### config.mk
export PLATFORM = asap7
export DESIGN_NAME = gpio_host_driver
export DESIGN_NICKNAME = d
export VERILOG_FILES = /design/src/rtl/gpio_host_driver_pkg.sv /design/src/rtl/gpio_host_driver.sv
export SDC_FILE = /design/constraint.sdc
export NUM_CORES = 1
export LEC_CHECK = 0
export BUFFER_PORTS_ARGS = -buffer_cell BUFx4_ASAP7_75t_R
export CORE_MARGIN = 0.5
export CORE_UTILIZATION = 49
export CORNER = TC
export CTS_CLUSTER_DIAMETER = 8
export CTS_CLUSTER_SIZE = 10
export DETAILED_ROUTE_END_ITERATION = 10
export PLACE_DENSITY = 0.82
export SLEW_MARGIN = 30
export SYNTH_ARGS = -nofsm -noshare
export SYNTH_HDL_FRONTEND = slang
export SYNTH_SLANG_ARGS = --single-unit
### constraint.sdc
# times in ps, capacitances in fF
create_clock -name i_CLK -period 315 [get_ports i_CLK]
set_input_delay 63 -clock i_CLK [delete_from_list [all_inputs] [get_ports i_CLK]]
set_output_delay 63 -clock i_CLK [all_outputs]
set_load 2 [all_outputs]
### src/rtl/gpio_host_driver_pkg.sv
// Shared definitions for the GPIO host driver: command op-codes, GPIO word
// field positions and the command sequencer state encoding.
package gpio_host_driver_pkg;

  localparam int OP_W = 3;

  localparam logic [OP_W-1:0] Kernel_load        = 3'd0;
  localparam logic [OP_W-1:0] ImgSize_load       = 3'd1;
  localparam logic [OP_W-1:0] Img_load           = 3'd2;
  localparam logic [OP_W-1:0] Data_request       = 3'd3;
  localparam logic [OP_W-1:0] LoadFinish_goToRun = 3'd4;

  localparam int RST_BIT   = 0;
  localparam int DATA_LSB  = 1;
  localparam int VALID_BIT = 28;
  localparam int CTRL_LSB  = 29;

  typedef enum logic [2:0] {
    ST_IDLE,
    ST_SETUP,
    ST_STROBE,
    ST_RELEASE,
    ST_WAIT_RD,
    ST_RESP
  } state_e;

  function automatic logic op_is_legal(input logic [OP_W-1:0] op);
    return op <= LoadFinish_goToRun;
  endfunction

endpackage

### src/rtl/gpio_host_driver.sv
// Serialises valid/ready commands onto the 32-bit GPIO command word of the
// convolution subsystem and samples the returned result for data requests.
module gpio_host_driver
  import gpio_host_driver_pkg::*;
#(
  parameter int GPIO_D      = 32,
  parameter int DATA_LEN    = 24,
  parameter int BITS_DATA   = 13,
  parameter int HOLD_CYCLES = 4,
  parameter int RD_LATENCY  = 6
) (
  input  logic                 i_CLK,
  input  logic                 i_rst,
  input  logic                 i_dut_rst,
  input  logic                 i_cmd_valid,
  output logic                 o_cmd_ready,
  input  logic [OP_W-1:0]      i_cmd_op,
  input  logic [DATA_LEN-1:0]  i_cmd_data,
  output logic [GPIO_D-1:0]    o_gpio_data,
  input  logic [GPIO_D-1:0]    i_gpio_data,
  output logic                 o_rsp_valid,
  output logic [BITS_DATA-1:0] o_rsp_data,
  output logic                 o_err,
  output logic                 o_busy
);

  localparam int CNT_MAX = (HOLD_CYCLES > RD_LATENCY) ? HOLD_CYCLES : RD_LATENCY;
  localparam int CNT_W   = $clog2(CNT_MAX + 1);
  localparam logic [CNT_W-1:0] HOLD_LOAD = CNT_W'(HOLD_CYCLES - 1);
  localparam logic [CNT_W-1:0] RD_LOAD   = CNT_W'(RD_LATENCY - 1);

  state_e               state_q, state_d;
  logic [CNT_W-1:0]     cnt_q, cnt_d;
  logic [OP_W-1:0]      ctrl_q, ctrl_d;
  logic [DATA_LEN-1:0]  data_q, data_d;
  logic                 valid_q, valid_d;
  logic                 dut_rst_q;
  logic                 rsp_valid_q, rsp_valid_d;
  logic [BITS_DATA-1:0] rsp_data_q, rsp_data_d;
  logic                 err_q, err_d;
  logic                 accept;
  logic                 gpio_in_unused;

  assign gpio_in_unused = ^i_gpio_data[GPIO_D-1:BITS_DATA];

  assign accept = i_cmd_valid && (state_q == ST_IDLE);

  // NOTE: every always_comb output gets a default first so no path leaves a
  // variable unassigned, which would otherwise infer a latch.
  always_comb begin
    state_d    = state_q;
    cnt_d      = cnt_q;
    ctrl_d     = ctrl_q;
    data_d     = data_q;
    rsp_data_d = rsp_data_q;
    err_d      = 1'b0;
    unique case (state_q)
      ST_IDLE: begin
        if (accept) begin
          if (op_is_legal(i_cmd_op)) begin
            state_d = ST_SETUP;
            cnt_d   = '0;
            ctrl_d  = i_cmd_op;
            data_d  = i_cmd_data;
          end else begin
            err_d = 1'b1;
          end
        end
      end
      ST_SETUP: begin
        state_d = ST_STROBE;
        cnt_d   = HOLD_LOAD;
      end
      ST_STROBE: begin
        if (cnt_q == '0) begin
          state_d = ST_RELEASE;
          cnt_d   = HOLD_LOAD;
        end else begin
          cnt_d = cnt_q - 1'b1;
        end
      end
      ST_RELEASE: begin
        if (cnt_q == '0) begin
          if (ctrl_q == Data_request) begin
            state_d = ST_WAIT_RD;
            cnt_d   = RD_LOAD;
          end else begin
            state_d = ST_IDLE;
            cnt_d   = '0;
          end
        end else begin
          cnt_d = cnt_q - 1'b1;
        end
      end
      ST_WAIT_RD: begin
        if (cnt_q == '0) begin
          state_d    = ST_RESP;
          rsp_data_d = i_gpio_data[BITS_DATA-1:0];
        end else begin
          cnt_d = cnt_q - 1'b1;
        end
      end
      ST_RESP: begin
        state_d = ST_IDLE;
        cnt_d   = '0;
      end
      default: begin
        state_d = ST_IDLE;
        cnt_d   = '0;
      end
    endcase
    // Strobe and response flags are registered from the next state so they
    // line up with the state they belong to rather than lagging it.
    valid_d     = (state_d == ST_STROBE);
    rsp_valid_d = (state_d == ST_RESP);
  end

  // NOTE: sequential state uses non-blocking assignments so every register
  // samples the pre-edge values regardless of statement order.
  always_ff @(posedge i_CLK) begin
    if (i_rst) begin
      state_q     <= ST_IDLE;
      cnt_q       <= '0;
      ctrl_q      <= '0;
      data_q      <= '0;
      valid_q     <= 1'b0;
      dut_rst_q   <= 1'b1;
      rsp_valid_q <= 1'b0;
      rsp_data_q  <= '0;
      err_q       <= 1'b0;
    end else begin
      state_q     <= state_d;
      cnt_q       <= cnt_d;
      ctrl_q      <= ctrl_d;
      data_q      <= data_d;
      valid_q     <= valid_d;
      dut_rst_q   <= i_dut_rst;
      rsp_valid_q <= rsp_valid_d;
      rsp_data_q  <= rsp_data_d;
      err_q       <= err_d;
    end
  end

  always_comb begin
    o_gpio_data                       = '0;
    o_gpio_data[RST_BIT]              = dut_rst_q;
    o_gpio_data[DATA_LSB +: DATA_LEN] = data_q;
    o_gpio_data[VALID_BIT]            = valid_q;
    o_gpio_data[CTRL_LSB +: OP_W]     = ctrl_q;
  end

  assign o_cmd_ready = (state_q == ST_IDLE);
  assign o_busy      = (state_q != ST_IDLE);
  assign o_rsp_valid = rsp_valid_q;
  assign o_rsp_data  = rsp_data_q;
  assign o_err       = err_q;

endmodule

==> run summary, run 1 <==
Worst slew pin tran - 82.7 ps
Row count - 29
Most frequent cells in the layout - BUFx4 (89), INVx1 (51), DFFHQNx1 (49)
Setup crit end kind - primary output
Htree depth - 2
Grt total ovfl - 0
Fin cells - 391
IO buf count - 89
Run status - finished, final reports clean
Tcrit/Tclk final - 96.1%
First-pass GRT wire length - 1000 µm
Fmax - 3.30 GHz
Starting density of the core - 51.4%
M3 wire len - 272 µm
Max-slew headroom - 74.1%
CTS tree - built
Drt via density - 6.20
Routed wire length - 595 µm
Core area - 63.0 µm²
CP max FO - 13
Pin count of the biggest net entering global routing - 36
Total track usage - 9.00%
# DRC - 0
Synth cell types - 32
Mapped Area - 32.4 µm²
Reg2reg path depth - 6
Hold Crit Start - i_rst
Area grow syn2layout - 29.8%
Nets - 395
Max_cap viols - 0
I/O pin total - 112
Drt first pass iters - 3
1st-iter DRT viols - 60
Post-DR wirelength/cell - 1.52 µm
Total clock buffers created by CTS - 5
Power Dens Cells - 9650 mW/mm²
WL M4 - 52 µm
Worst-path clk slew - 41 ps
WP data required - 252 ps
Worst EP arrival - 240 ps
Leakage power - 42.1 nW
Hold_buf cts - 0
Remaining antenna violation count - 0
Cell total after placement - 383
Post-synthesis average cell area - 0.129 µm²
Clock Skew - 5.57 ps
Hold Crit Depth - 2
Peak supply drop - 2.12 mV
Die ar. - 83.4 µm²
Final hold vios - 0
Hold endpoint - state_q[2]
M2 WL - 228 µm
Longest Clk Path Bufs - 2
Gate Count Post-Synth - 251
Fill cells - 319
Final setup viols - 0
Fin util - 66.8%
Die Height - 9.13 µm
DR vias - 2425
Internal reg-to-reg setup slack - 36 ps
Clock sink total - 50
Critical path launch point type - flop
Root buf cell - BUFx2
Vias in the first global route - 2330
Setup TNS - 0 ps
Hold/Removal Path Class - in -> reg
Proportion of layout cells with a drive suffix above 1 - 48.3%
Commonest non-fill, non-tap cell in the layout - BUFx4
Post-layout minimum cycle time - 303 ps
Final slew viol count - 0
Seq/Total Area, Yosys - 45.0%
Synth Warn # - 1
Worst-Skew Late Latency - 57 ps
Die W - 9.13 µm
Hpwl dp - 442 µm
RSZ-0062 raised after global routing - no
Placer's final routability congestion estimate - 0.511
Reg2reg end - data_q[6]
Yosys reg bits - 50
Worst R2R Start - state_q[1]
Crit path kind - reg -> out
Antenna Cells - 0
where the power goes:
| part | internal [mW] | leakage (nW) | switching (mW) | total, mW |
|---|---|---|---|---|
| registers | 0.205 | 11.2 | 0.00660 | 0.212 |
| logic | 0.0635 | 30.4 | 0.0494 | 0.113 |
| clock network | 0.0238 | 0.554 | 0.0576 | 0.0814 |
| total | 0.292 | 42.1 | 0.114 | 0.406 |
Yosys cell counts, drive strengths merged:
cell | instances | area, µm²
OR2 | 3 | 0.292
OA211 | 39 | 4.55
TIELO | 1 | 0.0437
AO32 | 1 | 0.117
OAI21 | 1 | 0.117
OR3 | 5 | 0.437
AOI21 | 3 | 0.350
NAND2 | 18 | 1.63
OA21 | 6 | 0.612
AOI211 | 1 | 0.175
BUF | 24 | 2.54
AND4 | 4 | 0.423
XOR2 | 1 | 0.160
AO21 | 26 | 2.27
NAND3 | 1 | 0.160
INV | 53 | 2.39
NOR2 | 3 | 0.321
AND3 | 5 | 0.437
AO221 | 1 | 0.146
AO22 | 2 | 0.262
DFFHQN | 50 | 14.6
OR4 | 1 | 0.102
AND2 | 2 | 0.292
metal layers:
metal	global-route usage, %	share of wire [%]
M2	20.0	38
M3	16.7	46
M4	3.31	8.7
M5	4.20	6.9
M6	0	0
M7	0	0
logic make-up (layout without fill, tap and decap cells):
kind of cell / after synthesis / in the layout / share of synthesized area [%]
DFF: 50 / 50 / 45.0
buffers and inverters: 77 / 157 / 15.2
other: 1 / 3 / 0.135
xor gates and xnor gates: 1 / 1 / 0.495
AOI/OAI and AO/OA: 80 / 80 / 26.5
and+or+nand+nor: 42 / 42 / 12.6
per-stage QoR:
stage | power (mW) | worst slack, ps | instance area [µm²] | hold WS [ps]
3_5_place_dp | 0.333 | 35.7 | 41.5 | 58.0
3_3_place_gp | 0.333 | 37.3 | 41.5 | 58.4
5_1_grt | 0.418 | 0.804 | 42.1 | 18.1
2_1_floorplan | 0.305 | 69.4 | 32.5 | 56.7
6_report | 0.406 | 12.3 | 42.1 | 20.9
4_1_cts | 0.408 | 7.83 | 42.0 | 19.8
sequential cells by signal, summed over array words and instances, names as in the netlist:
signal       cells
valid_q          1
o_rsp_data      13
data_q          24
cnt_q            3
dut_rst_q        1
ctrl_q           3
o_err            1
o_rsp_valid      1
state_q          3
worst max path at each step:
| stage | start | to | slack (ps) | depth (start not counted) |
|---|---|---|---|---|
| CTS | state_q[1] | o_cmd_ready | 8 | 4 |
| global placement | state_q[1] | data_q[16] | 37 | 6 |
| finish | state_q[1] | o_cmd_ready | 12 | 4 |
| detailed placement | state_q[1] | data_q[1] | 36 | 6 |
| global route | state_q[1] | o_cmd_ready | 0.8 | 4 |
| floorplan | cnt_q[1] | cnt_q[1] | 69 | 6 |
critical path, cell delays in order, from the launching register on:
cell and delay (ps):
DFFHQNx2 83, NAND2x2 21, OR2x2 31, INVx5 16, BUFx4 31
layout make-up:
cell class / instances / area (µm²) / area share, %
Timing Repair Buffer: 96 / 9.81 / 23.3
Tap cell: 58 / 1.69 / 4.02
Multi-Input combinational cell: 123 / 12.9 / 30.6
Inverter: 53 / 2.39 / 5.68
Clock inverter: 1 / 0.0729 / 0.173
Tie cell: 3 / 0.131 / 0.312
Clock buffer: 7 / 0.510 / 1.21
Sequential cell: 50 / 14.6 / 34.7
timing repair:
action                                  4_1_cts  5_1_grt
gates resized for setup                       0        1
setup buffers                                 0        0
endpoints found under the setup margin        0        1
Power figures use the tool's default switching activity.
==> inputs of run 2 (changes only) <==
--- a/config.mk
+++ b/config.mk
@@ -5,7 +5,7 @@
 export SDC_FILE = /design/constraint.sdc
 export NUM_CORES = 1
 export LEC_CHECK = 0
-export BUFFER_PORTS_ARGS = -buffer_cell BUFx4_ASAP7_75t_R
+export BUFFER_PORTS_ARGS = -buffer_cell BUFx2_ASAP7_75t_R
 export CORE_MARGIN = 0.5
 export CORE_UTILIZATION = 49
 export CORNER = TC
==> run 2 against run 1 <==
Compared with the run above: non-clock buffer count rose by 2; sequential power barely moved; critical endpoint unchanged; register-to-register slack got worse by 16 ps; highest routed layer unchanged; sequential share of layout area rose by 1.9 points; clock skew fell by 0.39 ps; power rose by 3.4%; largest power group unchanged; wire length did not move; combinational power fell by 11%; largest cell class unchanged.
==> run summary, run 2 (synthesis results as in run 1) <==
Antenna Cells - 0 (unchanged)
Remaining antenna violation count - 0 (unchanged)
Worst Setup SP - state_q[1]
Reg2reg end - data_q[19]
CP max FO - 29 (+16)
Row count - 29 (unchanged)
Dpl ws - 16.0 ps (-19.6 ps)
Total track usage - 8.91% (-0.095 points)
1st-iter DRT viols - 56 (-6.7%)
Largest register FFs - 24 (unchanged)
Proportion of layout cells with a drive suffix above 1 - 48.5% (+0.15 points)
Fin cells - 392 (+0.26%)
Run status - finished, final reports clean
Final worst slack - 10.8 ps (-1.42 ps)
Longest Clk Path Bufs - 2 (unchanged)
Hold/Removal Path Class - in -> reg
Hold_buf cts - 0 (unchanged)
Worst slew pin tran - 82.1 ps (-0.653 ps)
Htree depth - 2 (unchanged)
Tot Pwr - 0.420 mW (+3.4%)
Clock sink total - 50 (unchanged)
Crit-path cells - NAND2x2 -> OR2x2 -> INVx5 -> BUFx2
RSZ-0062 raised after global routing - no
# DRC - 0 (unchanged)
Critical path launch point type - flop
Root buf cell - BUFx2
Slowest stage cell, crit path - DFFHQNx2
Internal reg-to-reg setup slack - 20 ps (-16 ps)
Tcrit/Tclk final - 96.6% (+0.45 points)
Largest Register - data_q
DR vias - 2405 (-0.82%)
Cell total after placement - 382 (-0.26%)
Most frequent cells in the layout - BUFx2 (95), INVx1 (51), DFFHQNx1 (49)
Die Height - 9.13 µm (unchanged)
Drt via density - 6.14 (-1.1%)
Final setup viols - 0 (unchanged)
Clock Skew - 5.18 ps (-0.390 ps)
Critical path's top delay family - flip-flops
Area taken by multi-input logic gates - 12.9 µm² (unchanged)
Peak supply drop - 3.66 mV (+73%)
Worst EP arrival - 241 ps (about the same)
M3 wire len - 275 µm (+1.1%)
Routed wire length - 595 µm (unchanged)
Pin count of the biggest net entering global routing - 38 (+5.6%)
Core area - 63.0 µm² (unchanged)
Drt first pass iters - 4 (+1)
Placer's final routability congestion estimate - 0.507 (-0.63%)
Reg2reg path depth - 6 (unchanged)
Die W - 9.13 µm (unchanged)
WL M4 - 48 µm (-7.7%)
Area grow syn2layout - 23.0%
Power Dens Cells - 10500 mW/mm² (+9.0%)
Grt total ovfl - 0 (unchanged)
IO buf count - 89 (unchanged)
Setup crit end kind - primary output
Worst path depth - 4 (unchanged)
Vias in the first global route - 2314 (-0.69%)
Die ar. - 83.4 µm² (unchanged)
Crit path to - o_cmd_ready
Worst-Skew Late Latency - 55 ps (-2 ps)
Crit path kind - reg -> out
Final slew viol count - 0 (unchanged)
Crit path largest cell delay - 78 ps (-5 ps)
Worst R2R Start - state_q[1]
Commonest non-fill, non-tap cell in the layout - BUFx2
Max_cap viols - 0 (unchanged)
Leakage power - 37.0 nW (-12%)
Max-slew headroom - 74.3% (+0.20 points)
I/O pin total - 112 (unchanged)
Storage cell area - 14.6 µm² (unchanged)
Crit path buf inv count - 2 (unchanged)
CTS tree - built
Worst-path clk slew - 42 ps (about the same)
First-pass GRT wire length - 994 µm (-0.90%)
Fill cells - 333 (+4.4%)
Setup TNS - 0 ps (unchanged)
Post-layout minimum cycle time - 304 ps (+1.42 ps)
Fmax - 3.29 GHz (-0.47%)
Hpwl dp - 427 µm (-3.5%)
Nets - 397 (+0.51%)
Starting density of the core - 51.4% (unchanged)
Final hold vios - 0 (unchanged)
M2 WL - 237 µm (+3.9%)
Post-DR wirelength/cell - 1.52 µm (-0.26%)
Total clock buffers created by CTS - 5 (unchanged)
WP data required - 252 ps (about the same)
## run 2: layer usage
| metal | part of all wire (%) | vias to the layer above | global-route usage, % |
|---|---|---|---|
| M7 | 0 | - | 0 |
| M6 | 0 | 0 | 0 |
| M5 | 5.7 | 0 | 3.70 |
| M4 | 8.1 | 54 | 3.17 |
| M3 | 46 | 144 | 16.2 |
| M2 | 40 | 1224 | 20.8 |
| M1 | - | 983 | - |
## run 2: area by class of cell
cell class	instances	share of cell area (%)
Sequential cell	50	36.6
Multi-Input combinational cell	123	32.2
Timing Repair Buffer	98	18.4
Inverter	53	6.00
Tap cell	58	4.24
Clock buffer	7	2.19
Tie cell	3	0.329
## run 2: power breakdown
group / total, mW / switching, mW / internal [mW]
logic: 0.101 / 0.0500 / 0.0511
registers: 0.211 / 0.00640 / 0.205
clock network: 0.107 / 0.0563 / 0.0508
total: 0.420 / 0.113 / 0.307
## run 2: what timing repair did
action,CTS,global route
setup buffers,0,3
endpoints found under the hold margin,0,0
resized for setup,0,1
endpoints found under the setup margin,0,1
## run 2: metrics by stage
| stage | utilization, % | area (µm²) | hold slack [ps] |
|---|---|---|---|
| floorplan | - | 32.5 | 56.7 |
| global placement | 61.5 | 38.7 | 58.9 |
| finish | 63.3 | 39.9 | 18.9 |
| global route | 63.3 | 39.9 | 14.8 |
| CTS | 62.9 | 39.6 | 17.4 |
| detailed placement | 61.5 | 38.7 | 58.7 |
## run 2: worst min path at each step
stage / slack, ps / depth (start not counted) / start / end
detailed placement: 59 / 1 / ctrl_q[2] / ctrl_q[2]
global placement: 59 / 1 / ctrl_q[2] / ctrl_q[2]
floorplan: 57 / 1 / ctrl_q[2] / ctrl_q[2]
global route: 15 / 2 / i_cmd_valid / o_err
CTS: 17 / 2 / i_cmd_valid / o_err
finish: 19 / 2 / i_cmd_valid / o_err
==> inputs of run 3 (changes only) <==
--- a/config.mk
+++ b/config.mk
@@ -13,6 +13,7 @@
 export CTS_CLUSTER_SIZE = 10
 export DETAILED_ROUTE_END_ITERATION = 10
 export PLACE_DENSITY = 0.82
+export SETUP_SLACK_MARGIN = 20.0
 export SLEW_MARGIN = 30
 export SYNTH_ARGS = -nofsm -noshare
 export SYNTH_HDL_FRONTEND = slang
==> run 3 against run 2 <==
Compared with the run above: sequential share of layout area about the same; sequential power about the same; via count increased by 0.46%; largest power group unchanged; count of clock-buffer cells in the layout unchanged; register-to-register slack better by 21 ps; flip-flop and latch count unchanged; critical endpoint unchanged; fmax is 6.7% higher; utilization hardly changed; clock power hardly changed; hold slack lost 0.22 ps; worst setup slack improved by 19 ps.
==> run summary, run 3 (synthesis results as in run 1) <==
Root buf cell - BUFx2
Routed wire length - 597 µm (+0.34%)
Run status - finished, final reports clean
Final slew viol count - 0 (unchanged)
Worst slew pin tran - 83.8 ps (+1.76 ps)
Nets - 396 (-0.25%)
Die ar. - 83.4 µm² (unchanged)
Max_cap viols - 0 (unchanged)
Combinational power share - 24.4% (+0.3 points)
Drt via density - 6.18 (+0.71%)
Final hold vios - 0 (unchanged)
Total track usage - 9.11% (+0.21 points)
IO buf count - 89 (unchanged)
Largest Register - data_q
Tcrit/Tclk final - 90.5% (-6.1 points)
Placer's final routability congestion estimate - 0.507 (unchanged)
Area taken by multi-input logic gates - 12.9 µm² (+0.68%)
Internal - 0.307 mW (+0.15%)
RSZ-0062 raised after global routing - no
Peak supply drop - 3.64 mV (-0.47%)
Remaining antenna violation count - 0 (unchanged)
Vias in the first global route - 2347 (+1.4%)
Clock sink total - 50 (unchanged)
Starting density of the core - 51.4% (unchanged)
Htree depth - 2 (unchanged)
Longest Clk Path Bufs - 2 (unchanged)
Power Dens Cells - 10600 mW/mm² (+0.35%)
I/O pin total - 112 (unchanged)
Post-layout minimum cycle time - 285 ps (-19.1 ps)
Grt total ovfl - 0 (unchanged)
Clock share of power - 25.5% (about the same)
Worst-Skew Late Latency - 55 ps (about the same)
DR vias - 2416 (+0.46%)
NetSw - 0.114 mW (+1.0%)
First-pass GRT wire length - 1010 µm (+1.8%)
WP data required - 252 ps (about the same)
Hold/Removal Path Class - in -> reg
Post-DR wirelength/cell - 1.53 µm (+0.59%)
Worst EP arrival - 222 ps (-19 ps)
Fmax - 3.51 GHz (+6.7%)
Drt first pass iters - 3 (-1)
Hpwl dp - 427 µm (unchanged)
Most frequent cells in the layout - BUFx2 (95), INVx1 (51), DFFHQNx1 (49)
Die Height - 9.13 µm (unchanged)
Core area - 63.0 µm² (unchanged)
Die W - 9.13 µm (unchanged)
Area grow syn2layout - 23.1% (about the same)
Clock Skew - 5.37 ps (+0.196 ps)
# DRC - 0 (unchanged)
Final setup viols - 0 (unchanged)
Slowest stage cell, crit path - DFFHQNx2
Worst-path clk slew - 42 ps (about the same)
Fin util - 63.3% (about the same)
Leakage power - 37.0 nW (about the same)
Pin count of the biggest net entering global routing - 38 (unchanged)
Switching power as a share of total power - 27.0% (+0.17 points)
Fill cells - 335 (+0.60%)
Row count - 29 (unchanged)
CTS tree - built
Sequential Power Share - 50.1% (-0.3 points)
Crit path kind - reg -> out
Commonest non-fill, non-tap cell in the layout - BUFx2
Max-slew headroom - 73.8% (-0.55 points)
Setup crit end kind - primary output
1st-iter DRT viols - 42 (-25%)
Proportion of layout cells with a drive suffix above 1 - 48.3% (-0.15 points)
Crit-path cells - NAND2x2 -> OR2x6 -> INVx6 -> BUFx2
Total clock buffers created by CTS - 5 (unchanged)
Setup TNS - 0 ps (unchanged)
Crit path largest cell delay - 74 ps (-4 ps)
Storage cell area - 14.6 µm² (unchanged)
Antenna Cells - 0 (unchanged)
Critical path launch point type - flop
Largest register FFs - 24 (unchanged)
CP max FO - 15 (-48%)
run 3: cell count changes in the layout (fill, tap and decap cells not counted), sizes merged:
cell / change
INV: +1
BUF: -2
run 3: path summary, 6_finish.rpt:
path / startpoint / end / slack, ps / cells after the start
max: state_q[1] / o_cmd_ready / 30 / 4
min: i_cmd_valid / o_err / 19 / 2
min reg2reg: ctrl_q[2] / ctrl_q[2] / 58 / 1
max reg2reg: state_q[1] / data_q[8] / 41 / 6
run 3: per-stage QoR:
step	power [mW]	instances	instance area, µm²	hold WS (ps)	worst slack [ps]
2_1_floorplan	0.305	253	32.5	56.7	69.4
3_3_place_gp	0.318	382	38.7	58.9	20.6
6_report	0.421	391	39.9	18.7	29.9
4_1_cts	0.423	391	39.9	17.4	29.8
5_1_grt	0.432	391	39.9	14.8	22.8
3_5_place_dp	0.319	382	38.7	58.7	16.0
run 3: power by group through the flow:
stage / Clock [mW] / Sequential (mW) / Combinational (mW)
2_1_floorplan: 0 / 0.219 / 0.0855
4_1_cts: 0.109 / 0.211 / 0.103
6_report: 0.107 / 0.211 / 0.103
5_1_grt: 0.113 / 0.212 / 0.107
3_5_place_dp: 0 / 0.220 / 0.0990
3_3_place_gp: 0 / 0.220 / 0.0981
run 3: metal layers:
layer | vias to the layer above | global-route usage (%) | wire [µm]
M1 | 981 | - | -
M6 | 0 | 0 | 0
M3 | 157 | 16.9 | 272
M5 | 0 | 3.70 | 34
M2 | 1221 | 20.9 | 237
M4 | 57 | 3.17 | 53
M7 | - | 0 | 0
run 3: area by class of cell:
| type | instances | share of cell area (%) |
|---|---|---|
| flip-flops and latches | 50 | 36.6 |
| multi-input cells | 123 | 32.5 |
| repair buffers | 96 | 17.9 |
| inverters | 53 | 6.03 |
| well taps | 58 | 4.24 |
| clock buffers | 7 | 2.19 |
| tie cells | 3 | 0.329 |
| repair inverters | 1 | 0.219 |
run 3: what timing repair did:
| action | 4_1_cts | 5_1_grt |
|---|---|---|
| hold buffers | 0 | 0 |
| setup buffers | 1 | 0 |
| resized for setup | 3 | 0 |
| hold endpoints to repair | 0 | 0 |
| setup endpoints to repair | 23 | 0 |
run 3: critical path: cells and delay by family (launching register included):
kind / cells / cell delay, ps
buffers and inverters: 2 / 39
DFF: 1 / 74
and+or+nand+nor: 2 / 51
